## src/rtl/mod_counter_pkg.sv

```systemverilog
// Shared definitions for the modulo-N counter family: FSM state codes,
// direction constants and a ceiling-log2 helper for sizing counters.
package mod_counter_pkg;

  // Legacy-compatible state constants for the counter FSM
  localparam logic [1:0] ST_IDLE = 2'd0;
  localparam logic [1:0] ST_RUN  = 2'd1;
  localparam logic [1:0] ST_DONE = 2'd2;

  localparam logic DIR_UP   = 1'b1;
  localparam logic DIR_DOWN = 1'b0;

  // Ceiling log2; returns 0 for values 0 and 1
  function automatic int clog2(input longint unsigned value);
    longint unsigned v;
    int r;
    v = (value > 0) ? value - 1 : 0;
    r = 0;
    for (int i = 0; i < 64; i++) begin
      if ((v >> i) != 0) r = i + 1;
    end
    return r;
  endfunction

endpackage

```

## src/rtl/mod_counter_step.sv

```systemverilog
// Combinational next-value and wrap-flag logic for a modulo-MODULUS counter.
// The wrap point is always compared against MODULUS-1 so the result never
// depends on natural 2**WIDTH overflow.
module mod_counter_step
  import mod_counter_pkg::*;
#(
  parameter int              WIDTH   = 8,
  parameter longint unsigned MODULUS = 200
) (
  input  logic [WIDTH-1:0] i_count,
  input  logic             i_up_dn,
  output logic [WIDTH-1:0] o_next,
  output logic             o_wrap
);

  localparam logic [WIDTH-1:0] MAX_CNT = WIDTH'(MODULUS - 1);

  // Next count in the requested direction, flagging the wrap step
  always_comb begin
    o_next = i_count;
    o_wrap = 1'b0;
    if (i_up_dn == DIR_UP) begin
      if (i_count >= MAX_CNT) begin
        o_next = '0;
        o_wrap = 1'b1;
      end else begin
        o_next = i_count + 1'b1;
      end
    end else if (i_up_dn == DIR_DOWN) begin
      if (i_count == '0) begin
        o_next = MAX_CNT;
        o_wrap = 1'b1;
      end else begin
        o_next = i_count - 1'b1;
      end
    end
  end

endmodule

```

## src/rtl/mod_counter_gen.sv

```systemverilog
// Parametrised modulo-N counter with up/down, parallel load, start/stop and
// one-shot mode. Optional step prescaler enabled by MOD_COUNTER_PRESCALE_EN.
// Per-cycle priority: load > stop > start > step.
module mod_counter_gen
  import mod_counter_pkg::*;
#(
  parameter int              WIDTH    = 8,
  parameter longint unsigned MODULUS  = 200,
  parameter int              PRESCALE = 4
) (
  input  logic             clk,
  input  logic             reset,
  input  logic             en,
  input  logic             up_dn,
  input  logic             oneshot,
  input  logic             start,
  input  logic             stop,
  input  logic             load,
  input  logic [WIDTH-1:0] load_val,
  output logic [WIDTH-1:0] count,
  output logic             tc,
  output logic             busy,
  output logic             done
);

  if (WIDTH < 2 || WIDTH > 32) begin : g_bad_width
    $error("mod_counter_gen: WIDTH must be in 2..32");
  end
  if (MODULUS < 2 || MODULUS > (64'd1 << WIDTH)) begin : g_bad_modulus
    $error("mod_counter_gen: MODULUS must be in 2..2**WIDTH");
  end
  if (PRESCALE < 1) begin : g_bad_prescale
    $error("mod_counter_gen: PRESCALE must be at least 1");
  end

  localparam logic [WIDTH-1:0] MAX_CNT = WIDTH'(MODULUS - 1);

  logic [WIDTH-1:0] r_count;
  logic             r_tc;
  logic [1:0]       r_state;
  logic             r_oneshot;
  logic [WIDTH-1:0] w_next;
  logic             w_wrap;
  logic [WIDTH-1:0] w_load_clamped;
  logic             w_step;

  assign w_load_clamped = (load_val > MAX_CNT) ? MAX_CNT : load_val;

  mod_counter_step #(
    .WIDTH   (WIDTH),
    .MODULUS (MODULUS)
  ) u_step (
    .i_count (r_count),
    .i_up_dn (up_dn),
    .o_next  (w_next),
    .o_wrap  (w_wrap)
  );

`ifdef MOD_COUNTER_PRESCALE_EN
  localparam int PW = (clog2(PRESCALE) < 1) ? 1 : clog2(PRESCALE);
  localparam logic [PW-1:0] PRE_LAST = PW'(PRESCALE - 1);

  logic [PW-1:0] r_pre;
  logic          w_active;
  logic          w_pre_clear;

  assign w_active    = (r_state == ST_RUN) && en;
  assign w_pre_clear = load || stop || (start && (r_state != ST_RUN));
  assign w_step      = w_active && !w_pre_clear && (r_pre == PRE_LAST);

  // Prescaler: counts enabled RUN cycles, cleared by load/stop/start
  always_ff @(posedge clk or posedge reset) begin
    if (reset) begin
      r_pre <= '0;
    end else if (w_pre_clear) begin
      r_pre <= '0;
    end else if (w_active) begin
      r_pre <= (r_pre == PRE_LAST) ? '0 : r_pre + 1'b1;
    end
  end
`else
  assign w_step = (r_state == ST_RUN) && en;
`endif

  // Counter FSM: load/stop/start control plus stepping and wrap handling
  always_ff @(posedge clk or posedge reset) begin
    if (reset) begin
      r_count   <= '0;
      r_tc      <= 1'b0;
      r_state   <= ST_IDLE;
      r_oneshot <= 1'b0;
    end else begin
      r_tc <= 1'b0;
      if (load) begin
        r_count <= w_load_clamped;
        r_state <= ST_IDLE;
      end else if (stop) begin
        r_state <= ST_IDLE;
      end else if (start && (r_state != ST_RUN)) begin
        r_state   <= ST_RUN;
        r_oneshot <= oneshot;
      end else if (w_step) begin
        r_count <= w_next;
        if (w_wrap) begin
          r_tc <= 1'b1;
          if (r_oneshot) r_state <= ST_DONE;
        end
      end
    end
  end

  assign count = r_count;
  assign tc    = r_tc;
  assign busy  = (r_state == ST_RUN);
  assign done  = (r_state == ST_DONE);

endmodule

```

## config.mk

```make
export PLATFORM = asap7
export DESIGN_NAME = mod_counter_gen
export DESIGN_NICKNAME = d
export VERILOG_FILES = /design/src/rtl/mod_counter_pkg.sv /design/src/rtl/mod_counter_step.sv /design/src/rtl/mod_counter_gen.sv
export SDC_FILE = /design/constraint.sdc
export NUM_CORES = 1
export LEC_CHECK = 0
export BUFFER_PORTS_ARGS = -buffer_cell BUFx2_ASAP7_75t_R
export CAP_MARGIN = 20
export CORE_MARGIN = 1
export CORE_UTILIZATION = 54
export CORNER = WC
export CTS_CLUSTER_DIAMETER = 50
export DETAILED_ROUTE_END_ITERATION = 8
export PLACE_DENSITY = 0.8
export RECOVER_POWER = 100
export SYNTH_ARGS = -nofsm -noshare
export SYNTH_HDL_FRONTEND = slang
export SYNTH_SLANG_ARGS = --single-unit
```

## constraint.sdc

```tcl
# times in ps, capacitances in fF
create_clock -name clk -period 535 [get_ports clk]
set_clock_uncertainty 10 [all_clocks]
set_input_delay 26.75 -clock clk [delete_from_list [all_inputs] [get_ports clk]]
set_output_delay 26.75 -clock clk [all_outputs]
set_load 1 [all_outputs]
```

==> results of run 1 <==
-- cell type report --
type	instances	area, µm²	share of cell area (%)
Multi-Input combinational cell	87	9.35	49.7
Sequential cell	12	4.55	24.2
Timing Repair Buffer	30	2.19	11.6
Tap cell	38	1.11	5.89
Inverter	16	0.700	3.72
Tie cell	12	0.525	2.79
Clock buffer	4	0.394	2.09
-- critical path: stages, from the launching register on --
cell and delay (ps):
DFFASRHQNx1_ASAP7_75t_R 148, OR3x1_ASAP7_75t_R 81, AO21x1_ASAP7_75t_R 52, OR4x1_ASAP7_75t_R 70, OAI21x1_ASAP7_75t_R 15, AND2x2_ASAP7_75t_R 33
-- power by group through the flow --
stage	Clock, mW	Sequential (mW)	Combinational (mW)
after floorplan	0	0.0205	0.0240
after global placement	0	0.0234	0.0250
after detailed placement	0	0.0236	0.0251
after CTS	0.0166	0.0232	0.0257
after global routing	0.0173	0.0236	0.0270
final	0.0165	0.0233	0.0258
-- per-stage QoR --
step | setup slack [ps] | hold WS, ps | total power [mW]
final | 96.8 | 4.88 | 0.0656
after global routing | 85.6 | 4.24 | 0.0680
after detailed placement | 107 | 58.3 | 0.0487
after floorplan | 125 | 27.4 | 0.0445
after global placement | 112 | 57.9 | 0.0484
after CTS | 97.8 | 3.85 | 0.0655
-- state kept, by name (all words and copies together) (netlist names) --
signal	flops
count	8
r_state	2
r_oneshot	1
tc	1
-- logic make-up after synthesis --
group | count (synthesis)
compound gates | 41
xor+xnor | 6
buf+inv | 26
flops | 12
other cells | 1
simple gates | 40
-- cells in the final DEF, fill, tap and decap left out, drive strengths merged --
cell / n
OA21: 10
AOI21: 5
AND3: 7
NOR3: 1
AOI211: 1
DFFASRHQN: 12
OR5: 2
AND5: 1
OR2: 3
AO221: 3
OR4: 5
OR3: 6
OAI21: 2
BUF: 34
AND2: 5
AO21: 11
AO32: 2
AOI221: 1
OA211: 2
AND4: 3
INV: 16
XNOR2: 6
TIEHI: 12
NOR2: 4
NAND2: 3
AO22: 4
-- per-layer routing --
layer  wire (µm)  vias up
M1             -      507
M2           119      696
M3           176      100
M4            45       20
M5            14        0
M6             0        0
M7             0        -
-- how the worst max path moves through the flow --
stage | startpoint | end
final | count[0]$_DFFE_PP0P_ | r_state[1]$_DFFE_PP0P_
after detailed placement | count[0]$_DFFE_PP0P_ | r_state[1]$_DFFE_PP0P_
after global placement | count[0]$_DFFE_PP0P_ | r_state[1]$_DFFE_PP0P_
after CTS | count[0]$_DFFE_PP0P_ | r_state[1]$_DFFE_PP0P_
after floorplan | count[2]$_DFFE_PP0P_ | r_state[0]$_DFFE_PP0P_
after global routing | count[0]$_DFFE_PP0P_ | r_state[1]$_DFFE_PP0P_
-- repair_timing --
item / in CTS / in global routing
hold buffers: 4 / 0
endpoints found under the hold margin: 15 / 0
setup buffers: 0 / 0
endpoints found under the setup margin: 0 / 0
==> results.md, run 1 <==
- The floorplan step defined a die boundary enclosing 54.4 µm².
- Detailed placement finished with a half-perimeter wire length of 277 µm.
- The detailed-routing iteration count for the pre-antenna-repair pass is 2.
- After detailed placement, the design holds a cell count of 191.
- TritonCTS built the clock tree.
- The M4 layer usage reported by global route is 2.79%.
- Counting every sink on the clock net gives 12.
- The number of buffers inserted by port buffering is 26.
- The synthesized area is 15.6 µm².
- The clock network power share is 25.1%.
- The flip-flop cell with the highest count after synthesis is DFFASRHQNx1_ASAP7_75t_R.
- The top-area cell type share of the netlist area is 29.2%.
- Cells fill 68.6% of the core in the end.
- Summing the areas of all compound-gate instances in the mapped netlist gives 29.5% of the synthesized area.
- After synthesis, the largest family of logic cells by area is compound AO/OA/AOI/OAI gates.
- The H-tree depth is 1.
- Dividing the detail-routed via count by the number of cells gives 6.65.
- The mean instance size in the synthesized netlist is 0.124 µm².
- The relative slew slack is 50.2%.
- For this run, global-route usage on M2 was measured as 18.5%.
- The number of DRC markers in iteration 0 is 30.
- The routed wire length is 356 µm.
- The final net count is 178.
- The synthesized design spends more area on one cell type than any other, namely DFFASRHQNx1_ASAP7_75t_R.
- STA classifies the critical path startpoint as a flop.
- Setup total negative slack on the finished layout was measured at 0 ps.
- The area growth from synthesis to layout is 20.6%.
- After Yosys synthesis, and, or, nand and nor cells account for 24.2% of the synthesized area.
- The placement-stage cell area is 18.1 µm².
- 27 I/O pins were placed.
- The sum of overflow across all layers after global routing is 0.
- The post-synthesis async set-or-reset flop share is 100%.
- The most heavily used metal layer in global routing is M3.
- The CTS root buffer is BUFx2_ASAP7_75t_R.
- The final max-slew violation count was 0.
- The count of unique library cells instantiated by Yosys is 28.
- The transition time at the pin with the least slew margin is 159 ps.
- The final estimated routing congestion in global placement is 0.490.
- The flow ran to the end, and the final reports show no timing, DRC or antenna violations.
- The height of the die is 7.37 µm.
- Cells with a size suffix above 1 make up 37.3% of the layout.
- The portion of total power attributed to sequential cells is 35.6%.
- The worst register-to-register path begins at count[0]$_DFFE_PP0P_.
- The maximum buffer depth of the clock tree is 2.
- Per report_power, the combinational group accounts for 39.3% of the total.
- In this run the critical register-to-register path is captured at r_state[1]$_DFFE_PP0P_.
- The worst hold path cell count is 3.
- The category of the critical setup timing path is flop to flop.
- The site row count is 19.
- The adder and majority cell fraction of the synthesized area is 0%.
- Entering global routing, the biggest net connects 13 pins.
- The number of global-route vias before repair was 1305.
- After routing the design area is 18.8 µm².
- Setup repair after global routing left no endpoint under its margin.
- The number of cell instances on the worst register-to-register path is 5.
- The setup check on the worst reg-to-reg path leaves a slack of 97 ps.
- The net switching power of the design is 0.0237 mW.
- The required time reported for the critical path endpoint is 559 ps.
- The worst hold path terminates at r_state[1]$_DFFE_PP0P_.
- The worst path needs 438 ps of the cycle, external delays included.
- The number of standard cells after synthesis is 126.
- Setup violations remaining at the end of the flow were counted as 0.
- The region available for standard cell placement spans 27.4 µm².
- Once the floorplan was initialized, standard cells occupied 56.9% of the core.
- The number of antenna diodes in the final layout is 0.
- Of the total power, the share spent switching nets is 36.1%.
- The post-route non-filler standard cell count is 199.
- The sequential share of the synthesized area is 29.2%.
- STA puts the critical path data arrival time at 462 ps.
- In this run the remaining antenna-violating nets after routing total 0.
- The wire length of the first global-routing pass is 589 µm.
- The min-delay analysis places its worst path in the category input port to flop.
- For this run, the number of Yosys warnings is 1.
- By instance count, the leading cell after synthesis is INVx1_ASAP7_75t_R.
- The post-synthesis sequential element count is 12.
- The floorplan step set the die width to 7.37 µm.
- The power per unit of standard cell area is 3490 nW/µm².
- The final count of hold timing violations is 0.
- The register clock-pin slew on the reported worst setup and hold paths is 36 ps.
- The xor-xnor portion of the synthesized cell area is 6.17%.
- STA classifies the critical path endpoint as a flop.
- Summed over all cells, the static leakage comes to 175 nW.
- The fmax is 2.28 GHz.
- Clock latency on the worst-skew pair, taken at its later pin, is 61 ps.
- The share of the clock period used by the worst path is 81.9%.
- The average detailed-routed wire length per instance is 1.79 µm.
- The total of cells resized after clock tree synthesis is 0.
- The M3 layer usage reported by global route is 18.6%.
- By count the netlist is led by 16 x INVx1_ASAP7_75t_R, 12 x DFFASRHQNx1_ASAP7_75t_R, 11 x AO21x1_ASAP7_75t_R.
- The number of CTS-inserted buffers is 3.
- Global routing consumed, over all layers together, 8.81% of the routing resources.
- The layout has 163 filler cells.
- IR analysis of the VDD net gives a maximum drop of 1.81 mV.
- In the post-synthesis netlist, the biggest area contributors are DFFASRHQNx1_ASAP7_75t_R 29%, OA21x2_ASAP7_75t_R 6.5%, AO21x1_ASAP7_75t_R 6.2%, XNOR2x2_ASAP7_75t_R 6.2%, INVx1_ASAP7_75t_R 4.5%.
- The start point of the worst min-delay path is stop.
- The remaining design rule violation count is 0.
- The total of max-cap violations is 0.
- Cell internal power was estimated by the tool at 0.0418 mW.
- The biggest fanout along the worst timing path is 11.
- The total via count after detailed routing is 1323.
Note: power is estimated with default switching activity, not from simulation.
==> run 2, diff against run 1 <==
- ABC_AREA: default -> 1
- CORE_UTILIZATION: 54 -> 55
- clock period: 535 -> 422 ps (I/O delays scaled with it)
==> results.md, run 2 <==
- The clock network power share is 21.7%.
- The CTS root buffer is BUFx2_ASAP7_75t_R.
- The clock net in this run drives a total of 12 sinks.
- The synthesized area is 17.7 µm².
- In this run the power spent charging and discharging nets is 0.0408 mW.
- The final estimated routing congestion in global placement is 0.474.
- The number of fill cells is 168.
- The detailed-routing iteration count for the pre-antenna-repair pass is 3.
- The most common cell after layout, fill and taps aside is BUFx2_ASAP7_75t_R.
- After the first detailed-routing iteration, the DRC count stood at 35.
- The switching power share of the total is 41.3%.
- Sorting the synthesized cells by how often they occur yields 16 x INVx1_ASAP7_75t_R, 16 x NOR2x1_ASAP7_75t_R, 14 x OAI21x1_ASAP7_75t_R.
- Across every metal layer, demand over resource in global routing totals 7.59%.
- Once the floorplan was initialized, standard cells occupied 58.4% of the core.
- The number of global-route vias before repair is 1294.
- The yosys synthesis warning count is 1.
- The biggest fanout along the worst timing path is 9.
- After synthesis the netlist holds a flip-flop and latch count of 12.
- The mean instance size in the synthesized netlist is 0.124 µm².
- In this run the biggest area consumer among cell types represents 25.7% of the synthesized area.
- In this run, flip-flops and latches consume 29.5% of the power.
- The flip-flop count of the largest register after layout is 8.
- The startpoint identified for the worst register-to-register timing path is count[0]$_DFFE_PP0P_.
- Combinational cells account for 48.7% of the total power.
- The capture point of the worst reg-to-reg path is tc$_DFF_PP0_.
- The run finished with clean final reports.
- The site row count is 20.
- The length of routed wiring on M2 is 114 µm.
- In the detailed route, the total length drawn on M3 is 186 µm.
- The cell type with the highest aggregate area in the netlist is DFFASRHQNx1_ASAP7_75t_R.
- The fmax is 2.39 GHz.
- Dividing the detail-routed via count by the number of cells gives 5.95.
- The clock tree from TritonCTS is done.
- Measured along the y axis, the die boundary spans 7.67 µm.
- The floorplan step defined a die boundary enclosing 58.9 µm².
- The register clock-pin slew on the reported worst setup and hold paths is 40 ps.
- The launching element type of the critical path is a flop.
- The routed design has 354 µm of wire.
- The most critical setup path has its endpoint at tc$_DFF_PP0_.
- Across all hold checks on the routed design, the worst slack comes to 2.28 ps.
- The fraction of final layout cells with drive strength greater than 1 is 40.8%.
- After detailed routing, the average wire length per cell comes to 1.50 µm.
- Cell internal power was estimated by the tool at 0.0578 mW.
- The detailed router placed 1404 vias in this run.
- The worst vdd rail ir drop is 2.33 mV.
- For this run, design rule violations remaining after detail routing come to 0.
- The final max-slew violation count is 0.
- The cell area after layout is 22.3 µm².
- Measured against its own limit, the worst slew margin works out to 49.9%.
- The worst register-to-register path has a setup slack of 3 ps.
- The number of antenna diodes in the final layout is 0.
- The sum of overflow across all layers after global routing is 0.
- The total of max-cap violations is 0.
- The analysis attributes to cell leakage a power of 212 nW.
- The worst setup path startpoint is count[0]$_DFFE_PP0P_.
- Before CTS, the worst setup slack after placement is 9.92 ps.
- The die is 7.67 µm wide.
- Once layout is complete, the utilization of the core stands at 73.7%.
- Setup slack closes at 3.22 ps.
- At the pin with the least slew margin, the transition time is 160 ps.
- The number of buffers inserted by port buffering is 26.
- Ranked by total cell area, the synthesized netlist is headed by DFFASRHQNx1_ASAP7_75t_R 26%, OAI21x1_ASAP7_75t_R 9.2%, NOR2x1_ASAP7_75t_R 7.9%, AOI21x1_ASAP7_75t_R 7.2%, NAND2x1_ASAP7_75t_R 5.9%.
- Entering global routing, the biggest net connects 13 pins.
- In the layout the commonest cells are 43 x BUFx2_ASAP7_75t_R, 20 x INVx1_ASAP7_75t_R, 16 x NOR2x1_ASAP7_75t_R, 14 x OAI21x1_ASAP7_75t_R.
- The post-synthesis async set-or-reset flop share is 100%.
- The sequential share of the synthesized area is 25.7%.
- The worst endpoint data arrival time is 446 ps.
- Setup violations remaining at the end of the flow were counted as 0.
- Wire segments on M4 add up to 36 µm in the final route.
- The power per unit of standard cell area is 4420 nW/µm².
- The number of clock buffers added by TritonCTS is 3.
- The final critical-path required period is 419 ps.
- In this run the number of H-tree levels came out at 1.
- The number of standard cells after synthesis is 143.
- Clock latency on the worst-skew pair, taken at its later pin, is 63 ps.
- After legalization and detailed placement, the total HPWL measured 273 µm.
- The I/O pin total is 27.
- Summing internal, switching and leakage power gives 0.0988 mW.
- The category of the critical setup timing path is flop to flop.
- Relative to the synthesized area, the layout overhead comes to 26.2%.
- The net count of the finished layout is 213.
- The path class of the lowest-slack min-delay path is input port to flop.
- The count of unique library cells instantiated by Yosys is 27.
- Data on the critical path is required at its endpoint by 450 ps.
- The count of nets left with antenna violations after detail routing is 0.
- The wire length of the first global-routing pass is 561 µm.
- In this run the cell area measured after placement is 21.0 µm².
- The worst path uses 99.2% of the clock period.
- The worst setup path is captured at a flop.
- In the synthesized netlist the dominant register cell turns out to be DFFASRHQNx1_ASAP7_75t_R.
- The final count of hold timing violations is 0.
- The placeable core region is 30.3 µm².
- The number of cell instances on the worst register-to-register path is 6.
- The longest clock path from root to sink contains 2 buffers.
-- run 2: cell families after synthesis --
group                  Yosys count  synth area share, %
XOR/XNOR                         5                 4.61
flip-flops                      12                 25.7
AO/OA/AOI/OAI                   35                 22.1
buffers and inverters           25                 8.32
AND/OR/NAND/NOR                 65                 39.0
other                            1                0.247
-- run 2: final cells by class --
type	instances	area, µm²	area share [%]
clock buffer	4	0.394	1.76
inverter	21	0.977	4.37
multi-input combinational	105	11.6	52.1
sequential	12	4.55	20.4
tap	40	1.17	5.22
tie	12	0.525	2.35
timing repair buffer	42	3.09	13.8
-- run 2: worst min-delay path by stage --
stage                start                    end  slack (ps)  depth (start not counted)
6_report       load_val[5]   count[5]$_DFFE_PP0P_           2                          4
5_1_grt        load_val[1]   count[1]$_DFFE_PP0P_           2                          4
4_1_cts        load_val[3]   count[3]$_DFFE_PP0P_           1                          4
3_5_place_dp       oneshot  r_oneshot$_DFFE_PP0P_          53                          2
3_3_place_gp       oneshot  r_oneshot$_DFFE_PP0P_          52                          2
2_1_floorplan  load_val[7]   count[7]$_DFFE_PP0P_          21                          2
-- run 2: layer usage --
metal  GRT usage [%]  share of wire (%)
M3              16.2                 53
M4              2.33                 10
M5              3.10                4.5
M2              15.3                 32
M7                 0                  0
M6                 0                  0
-- run 2: critical path, cell delays in order, from the launching register on --
cell and delay [ps]:
DFFASRHQNx1_ASAP7_75t_R 123, BUFx2_ASAP7_75t_R 51, NOR3x1_ASAP7_75t_R 28, OAI21x1_ASAP7_75t_R 32, NAND2x2_ASAP7_75t_R 49, AND2x2_ASAP7_75t_R 50
AND4x2_ASAP7_75t_R 49
-- run 2: per-stage QoR --
step | TNS [ps] | instances
after floorplan | 0 | 154
after global routing | -8.18 | 236
after global placement | 0 | 219
after detailed placement | 0 | 219
after CTS | 0 | 230
final | 0 | 236
-- run 2: timing repair --
action	in CTS	in global routing
hold buffers	7	2
endpoints found under the setup margin	0	4
setup buffers	0	4
gates resized for setup	0	0
hold endpoints to repair	18	2
-- run 2: power groups by stage --
stage | combinational, mW | clock (mW) | sequential (mW)
6_report | 0.0482 | 0.0215 | 0.0292
5_1_grt | 0.0503 | 0.0230 | 0.0294
4_1_cts | 0.0466 | 0.0219 | 0.0297
3_5_place_dp | 0.0456 | 0 | 0.0303
3_3_place_gp | 0.0449 | 0 | 0.0301
2_1_floorplan | 0.0379 | 0 | 0.0298
